[src/rtl/uart_rx_if.sv]
// rtl/uart_rx_if.sv - serial line and received-byte signals between uart_rx and its consumer
interface uart_rx_if;
  logic       input_rx;
  logic [7:0] data_byte;
  logic       data_valid;
  logic       framing_error;
  logic       parity_error;
  logic       busy;

  modport master (
    input  input_rx,
    output data_byte, data_valid, framing_error, parity_error, busy
  );

  modport slave (
    output input_rx,
    input  data_byte, data_valid, framing_error, parity_error, busy
  );
endinterface

[src/rtl/uart_rx.sv]
// rtl/uart_rx.sv - 8N1 UART receiver with mid-bit sampling and break handling
// Define UART_RX_PARITY_EN for 8E1 frames with an even-parity check.
module uart_rx #(
  parameter int baudrate     = 115200,
  parameter int clk_freq     = 10000000,
  parameter int clks_per_bit = clk_freq / baudrate,
  parameter int half_bit     = clks_per_bit / 2
) (
  input  logic      clk,
  input  logic      rst,
  uart_rx_if.master bus
);

  localparam logic [15:0] CPB_M1  = 16'(clks_per_bit - 1);
  localparam logic [15:0] HALF_M1 = 16'(half_bit - 1);

  typedef enum logic [2:0] {
    S_IDLE,
    S_START,
    S_DATA,
    S_PARITY,
    S_STOP,
    S_BREAK
  } state_e;

  state_e      state_q, state_d;
  logic [15:0] clk_count_q, clk_count_d;
  logic [2:0]  bit_index_q, bit_index_d;
  logic [7:0]  shift_q, shift_d;
  logic        sync1_q, rx_sync_q;
  logic        stop_ok_q, stop_ok_d;
  logic        stop_bad_q, stop_bad_d;
  logic [7:0]  data_byte_q;
  logic        data_valid_q;
  logic        framing_error_q;
`ifdef UART_RX_PARITY_EN
  logic        par_bad_q, par_bad_d;
  logic        parity_error_q;
`endif

  always_comb begin
    state_d     = state_q;
    clk_count_d = clk_count_q + 16'd1;
    bit_index_d = bit_index_q;
    shift_d     = shift_q;
    stop_ok_d   = 1'b0;
    stop_bad_d  = 1'b0;
`ifdef UART_RX_PARITY_EN
    par_bad_d   = par_bad_q;
`endif
    case (state_q)
      S_IDLE: begin
        clk_count_d = 16'd0;
        if (!rx_sync_q) state_d = S_START;
      end
      S_START: begin
        if (clk_count_q == HALF_M1) state_d = rx_sync_q ? S_IDLE : S_DATA;
      end
      S_DATA: begin
        if (clk_count_q == CPB_M1) begin
          shift_d[bit_index_q] = rx_sync_q;
          bit_index_d          = bit_index_q + 3'd1;
          clk_count_d          = 16'd0;
`ifdef UART_RX_PARITY_EN
          if (bit_index_q == 3'd7) state_d = S_PARITY;
`else
          if (bit_index_q == 3'd7) state_d = S_STOP;
`endif
        end
      end
`ifdef UART_RX_PARITY_EN
      S_PARITY: begin
        if (clk_count_q == CPB_M1) begin
          par_bad_d = ^shift_q ^ rx_sync_q;
          state_d   = S_STOP;
        end
      end
`endif
      S_STOP: begin
        if (clk_count_q == CPB_M1) begin
          stop_ok_d  = rx_sync_q;
          stop_bad_d = !rx_sync_q;
          state_d    = rx_sync_q ? S_IDLE : S_BREAK;
        end
      end
      S_BREAK: begin
        // A held-low line stays here so it is never decoded as further frames.
        clk_count_d = 16'd0;
        if (rx_sync_q) state_d = S_IDLE;
      end
      default: state_d = S_IDLE;
    endcase
    if (state_d != state_q) begin
      clk_count_d = 16'd0;
      bit_index_d = 3'd0;
    end
  end

  always_ff @(posedge clk) begin
    if (rst) begin
      state_q         <= S_IDLE;
      clk_count_q     <= 16'd0;
      bit_index_q     <= 3'd0;
      shift_q         <= 8'h00;
      sync1_q         <= 1'b1;
      rx_sync_q       <= 1'b1;
      stop_ok_q       <= 1'b0;
      stop_bad_q      <= 1'b0;
      data_byte_q     <= 8'h00;
      data_valid_q    <= 1'b0;
      framing_error_q <= 1'b0;
`ifdef UART_RX_PARITY_EN
      par_bad_q       <= 1'b0;
      parity_error_q  <= 1'b0;
`endif
    end else begin
      state_q         <= state_d;
      clk_count_q     <= clk_count_d;
      bit_index_q     <= bit_index_d;
      shift_q         <= shift_d;
      sync1_q         <= bus.input_rx;
      rx_sync_q       <= sync1_q;
      stop_ok_q       <= stop_ok_d;
      stop_bad_q      <= stop_bad_d;
      data_valid_q    <= stop_ok_q;
      framing_error_q <= stop_bad_q;
      if (stop_ok_q) data_byte_q <= shift_q;
`ifdef UART_RX_PARITY_EN
      par_bad_q       <= par_bad_d;
      parity_error_q  <= stop_ok_q & par_bad_q;
`endif
    end
  end

  assign bus.data_byte     = data_byte_q;
  assign bus.data_valid    = data_valid_q;
  assign bus.framing_error = framing_error_q;
  assign bus.busy          = (state_q != S_IDLE);
`ifdef UART_RX_PARITY_EN
  assign bus.parity_error  = parity_error_q;
`else
  assign bus.parity_error  = 1'b0;
`endif

endmodule

[src/flat_wrapper.sv]
// flat-port wrapper written by rule: the top's interface ports become plain ports
module uart_rx_flat 
#(
  parameter int baudrate     = 115200,
  parameter int clk_freq     = 10000000,
  parameter int clks_per_bit = clk_freq / baudrate,
  parameter int half_bit     = clks_per_bit / 2
)
  (clk, rst, bus_input_rx, bus_data_byte, bus_data_valid, bus_framing_error, bus_parity_error, bus_busy);
  uart_rx_if bus_i ();
  input  logic clk;
  input  logic rst;
  input wire logic [$bits(bus_i.input_rx)-1:0] bus_input_rx;
  output wire logic [$bits(bus_i.data_byte)-1:0] bus_data_byte;
  output wire logic [$bits(bus_i.data_valid)-1:0] bus_data_valid;
  output wire logic [$bits(bus_i.framing_error)-1:0] bus_framing_error;
  output wire logic [$bits(bus_i.parity_error)-1:0] bus_parity_error;
  output wire logic [$bits(bus_i.busy)-1:0] bus_busy;
  assign bus_i.input_rx = bus_input_rx;
  assign bus_data_byte = bus_i.data_byte;
  assign bus_data_valid = bus_i.data_valid;
  assign bus_framing_error = bus_i.framing_error;
  assign bus_parity_error = bus_i.parity_error;
  assign bus_busy = bus_i.busy;
  uart_rx #(.baudrate(baudrate), .clk_freq(clk_freq), .clks_per_bit(clks_per_bit), .half_bit(half_bit)) u_core (.clk(clk), .rst(rst), .bus(bus_i));
endmodule
[config.mk]
export PLATFORM = ihp-sg13g2
export DESIGN_NAME = uart_rx_flat
export DESIGN_NICKNAME = d
export VERILOG_FILES = /design/src/rtl/uart_rx_if.sv /design/src/rtl/uart_rx.sv /design/src/flat_wrapper.sv
export SDC_FILE = /design/constraint.sdc
export NUM_CORES = 1
export LEC_CHECK = 0
export BUFFER_PORTS_ARGS = -buffer_cell sg13g2_buf_4
export CAP_MARGIN = 25
export CORE_MARGIN = 17
export CORE_UTILIZATION = 60
export DETAILED_ROUTE_END_ITERATION = 12
export PLACE_DENSITY = 0.85
export SLEW_MARGIN = 20
export SYNTH_ARGS = -nofsm -noshare
export SYNTH_HDL_FRONTEND = slang
export SYNTH_SLANG_ARGS = --single-unit
[constraint.sdc]
create_clock -name clk -period 2.1 [get_ports clk]
set_input_delay 0.21 -clock clk [delete_from_list [all_inputs] [get_ports clk]]
set_output_delay 0.21 -clock clk [all_outputs]
set_load 0.01 [all_outputs]
# After elaboration in Yosys (flattened, before gate mapping)
# Index checks and enable logic that the tools add are counted.
# totals
reg_bits,44
in_bits,3
output_inout_bits,12
# classes
addsub,2
n_lt_le_gt_ge,2
eq_ne,8
mux,14
bitwise_logic,2
n_reduce_logical,8
# op_table
op,n
one-hot mux 16 bit (2 select lines),1
two-way mux 3 bit,7
"adder 16 x 1 -> 16 bit, second input constant",1
"equality test 16 x 6 -> 1 bit, second input constant",1
"equality test 16 x 7 -> 1 bit, second input constant",1
two-way mux 16 bit,1
one-hot mux 3 bit (5 select lines),1
"equality test 3 bit, second input constant",3
bitwise mux 8 bit,1
"less-than comparator 3 x 4 -> 1 bit, second input constant",1
OR reduction 2 bit,2
"adder 3 x 1 -> 3 bit, second input constant",1
demux 1 bit (select 3 bit),1
"equality test 3 x 1 -> 1 bit, second input constant",1
"equality test 3 x 2 -> 1 bit, second input constant",1
">= comparator 3 x 1 -> 1 bit, second input constant",1
zero test 3 bit,1
inequality test 3 bit,1
nonzero test 3 bit,1
OR reduction 3 bit,1
two-way mux 2 bit,1
NOT 1 bit,2
AND reduction 2 bit,1
logical AND 1 bit,1
2 further kinds,2

# Depth between registers and ports, before layout
# logic_depth
ltp_word,6
mapped_depth,7

# Worst setup path before layout
# No wires, ideal clock.
# synth_path
kind,flip-flop to flip-flop
startpoint,register u_core.clk_count_q[0]
endpoint,register u_core.shift_q[7]
setup_ns,0.126
arrival_ns,1.192
slack_ns,0.781
path_stages_with_launch,6
synth_period_minus_slack_ns,1.319
path_cell_list,dfrbpq_1 nand4_1 nor4_2 nand4_1 o21ai_1 a21oi_1
# synth_between
elab_chain_cells,2
# synth_lines
element,line,rtl
start: declaration,uart_rx.sv:27,"logic [15:0] clk_count_q, clk_count_d;"
start signal: assignment,uart_rx.sv:118,clk_count_q <= clk_count_d;
equality test 16 x 7 -> 1 bit,uart_rx.sv:60,if (clk_count_q == CPB_M1) begin
AND reduction 2 bit (no source line),-,
end signal: assignment,uart_rx.sv:120,shift_q <= shift_d;
end: declaration,uart_rx.sv:29,"logic [7:0] shift_q, shift_d;"
# No other way between the ends.
# A chain may end at the register's enable or synchronous reset.

# Final worst setup path
# layout_path
startpoint,register u_core.clk_count_q[0]
endpoint,register u_core.shift_q[3]
# Same word-level chain as after synthesis.

==> results.toml <==
[outcome]
outcome = "finished, final reports clean"

[synthesis]
seq_area_frac_synth = 0.5405
syn_avg_cell_area_sq_um = 16.83
syn_inst = 237
ys_ff_latch = 44
ys.flop_type = "dfrbpq_1"
synthTopCellsByCount = "dfrbpq_1, nor2_1, nand3_1, a21oi_1, nand2_1"
synth_most_common_cell = "dfrbpq_1"
syn-cell-area_sq_mm = 0.003988
yosysTopAreaCellShare = 0.5405
yosys-top-cells-area = "dfrbpq_1, nand3_1, xor2_1, a21oi_1, nor2_1"
synth_cell_types = 27
ys_warn_count = 1
synth_area_leader_cell = "dfrbpq_1"

[clock_tree]
post-cts-setup-buffers = 0
cts_resized = 0
cts_root_buf = "buf_4"
cts_tree = "built"
hold_buffers = 0
clk_path_buf_depth = 2
cts.sinks = 44
numCtsBuffers = 9
h-tree-depth = 3
clock_latency_ns = 0.22
clk_pin_slew_ns = 0.04

[worst_setup_path]
critPathSlowestCell = "nand4_1"
rr_startpoint = "u_core.clk_count_q[0]"
max_stage_delay_ns = 0.28
criticalPathCategory = "reg -> reg"
required_ns = 2.19
crit_fanout = 7
reg2regPathDepth = 6
path_cells = "nand4_1, nor4_2, buf_1, nand4_1, o21ai_1, a21oi_1"
worstPathArrival_ns = 1.68
start_kind = "flop"
rrSetupSlack_ns = 0.51
r2r_end = "u_core.shift_q[3]"
worst_path_most_repeated_cell = "nand4_1"
crit_path_end_kind = "flop"

[timing]
drv_fanout = 0
rsz0062_at_grt = "false"
final-hold-violation-count = 0
fin_skew_ns = 0.006338
timing.fmax_ghz = 0.6297
fin_ws_ns = 0.5119
max-slew-margin-rel = 0.8261
period_share = 0.7562
period_needed_ns = 1.588
drv_slew = 0
tightest_slew_ns = 0.4360
setup-violations-final = 0
tns_ns = 0

[pwr]
clock_power_share = 0.225
power_switching_uw = 200.0
combPwrFrac = 0.021
p_seq_frac = 0.754
p_int_uw = 1302
p_sw_frac = 0.1331
ir_worst_vdd_mv = 1.765
power_density_mw_per_mm2 = 323.9
leakage_uw = 0.1282
total_power_uw = 1502

[grt]
grtUsageTotal = 0.06513
antenna_found_initial = 0
grt_max_degree = 9
overflow = 0
grt_pass1_wl_um = 10070
grt_pass1_vias = 1733

[cells_and_area]
fill_cells = 319
syn_to_final_growth_pct = 16.29
antenna_cells = 0
final_util = 0.7202
final_nets = 307
drive_above_1_share = 0.08170

[hold_path]
worstHoldStart = "bus_input_rx"
min_to = "u_core.sync1_q"
holdPathStages = 2
min_path_type = "in -> reg"

[floorplan]
core-area_sq_mm = 0.006439
die_w_um = 115.5
dieArea_sq_mm = 0.01335
die_h_um = 115.5
io_pins = 15
n_tap_cell = 0
start_util = 0.6193
rows = 21

[placed_design]
port_buffers = 13
finalWeightedCongestion = 0.4690
dp_slack_ns = 0.5494
dp_hpwl_um = 4454

[job]
cap_violations = 0

[routing]
drt_pass1_iterations = 4
dr.first_iter.drc_count = 78
avgViaCountPerCell = 5.480
drc = 0
vias = 1677
routed_wl_um = 5780
wl_per_cell_um = 18.89
drtAntennaViolNets = 0
## worst max-delay path, delay by kind of cell, from the launching register on
kind            cells  cell delay, ns
simple gates        3            0.78
buf+inv             1            0.18
compound gates      2            0.26
flops               1            0.25
## metrics by stage
| stage | area, sq um | hold WS, ns | cells |
|---|---|---|---|
| 2_1_floorplan | 4300 | 0.2464 | 280 |
| 3_3_place_gp | 4485 | 0.2513 | 293 |
| 3_5_place_dp | 4485 | 0.2649 | 293 |
| 4_1_cts | 4638 | 0.1602 | 306 |
| 5_1_grt | 4638 | 0.1425 | 306 |
| 6_report | 4638 | 0.1695 | 306 |
## area by class of cell
cell class	count	area (sq um)	share of cell area
clock buffers	9	130.6	0.02817
clock inverters	4	21.77	0.004695
inverters	4	21.77	0.004695
multi-input cells	172	1684	0.3631
flip-flops and latches	44	2156	0.4648
tie cells	45	326.6	0.07042
repair buffers	28	297.6	0.06416
## per-layer routing
layer,vias to the layer above,wire [um],GRT usage
Metal5,-,0,0
Metal4,0,117,0
Metal3,25,2505,0.09358
Metal2,716,3156,0.1783
Metal1,936,-,-
## kinds of logic after synthesis
group	after synthesis	synth area share
AO/OA/AOI/OAI	33	0.07551
flip-flops	44	0.5405
buffers and inverters	19	0.03367
other	2	0.003640
XOR/XNOR	18	0.06551
AND/OR/NAND/NOR	121	0.2812
## how the worst max path moves through the flow
stage                             end                   from  cells after the start  slack (ns)
floorplan           u_core.shift_q[7]  u_core.clk_count_q[0]                      5        0.78
global placement    u_core.shift_q[3]  u_core.clk_count_q[0]                      6        0.62
detailed placement  u_core.shift_q[3]  u_core.clk_count_q[0]                      6        0.55
CTS                 u_core.shift_q[3]  u_core.clk_count_q[0]                      6        0.53
global route        u_core.state_q[2]  u_core.clk_count_q[0]                      6        0.35
finish              u_core.shift_q[3]  u_core.clk_count_q[0]                      6        0.51
## flip-flops by register name (all words and copies together) (netlist names), 3 cells and up
signal / cells
u_core.clk_count_q: 16
u_core.bus.data_byte: 8
u_core.shift_q: 8
u_core.state_q: 3
u_core.bit_index_q: 3
## layout by cell type (no fill, tap or decap), drive strengths merged, types with 5 or more instances in the layout
cell,synthesis,layout
nand3,21,21
xor2,13,13
inv,4,8
o21ai,12,12
dfrbpq,44,44
nor2b,5,5
tiehi,1,44
a21oi,20,20
nor3,5,5
nand2,17,17
nor2,25,25
nand2b,14,14
nand4,14,14
xnor2,5,5
buf,15,37
## power groups by stage
stage | clock network (uW) | logic [uW] | registers [uW]
floorplan | 0 | 23.5 | 1150
global placement | 0 | 29.5 | 1150
CTS | 354 | 30.1 | 1130
detailed placement | 0 | 29.9 | 1150
global route | 390 | 37.1 | 1130
finish | 338 | 31.7 | 1130
Power figures use the tool's default switching activity.
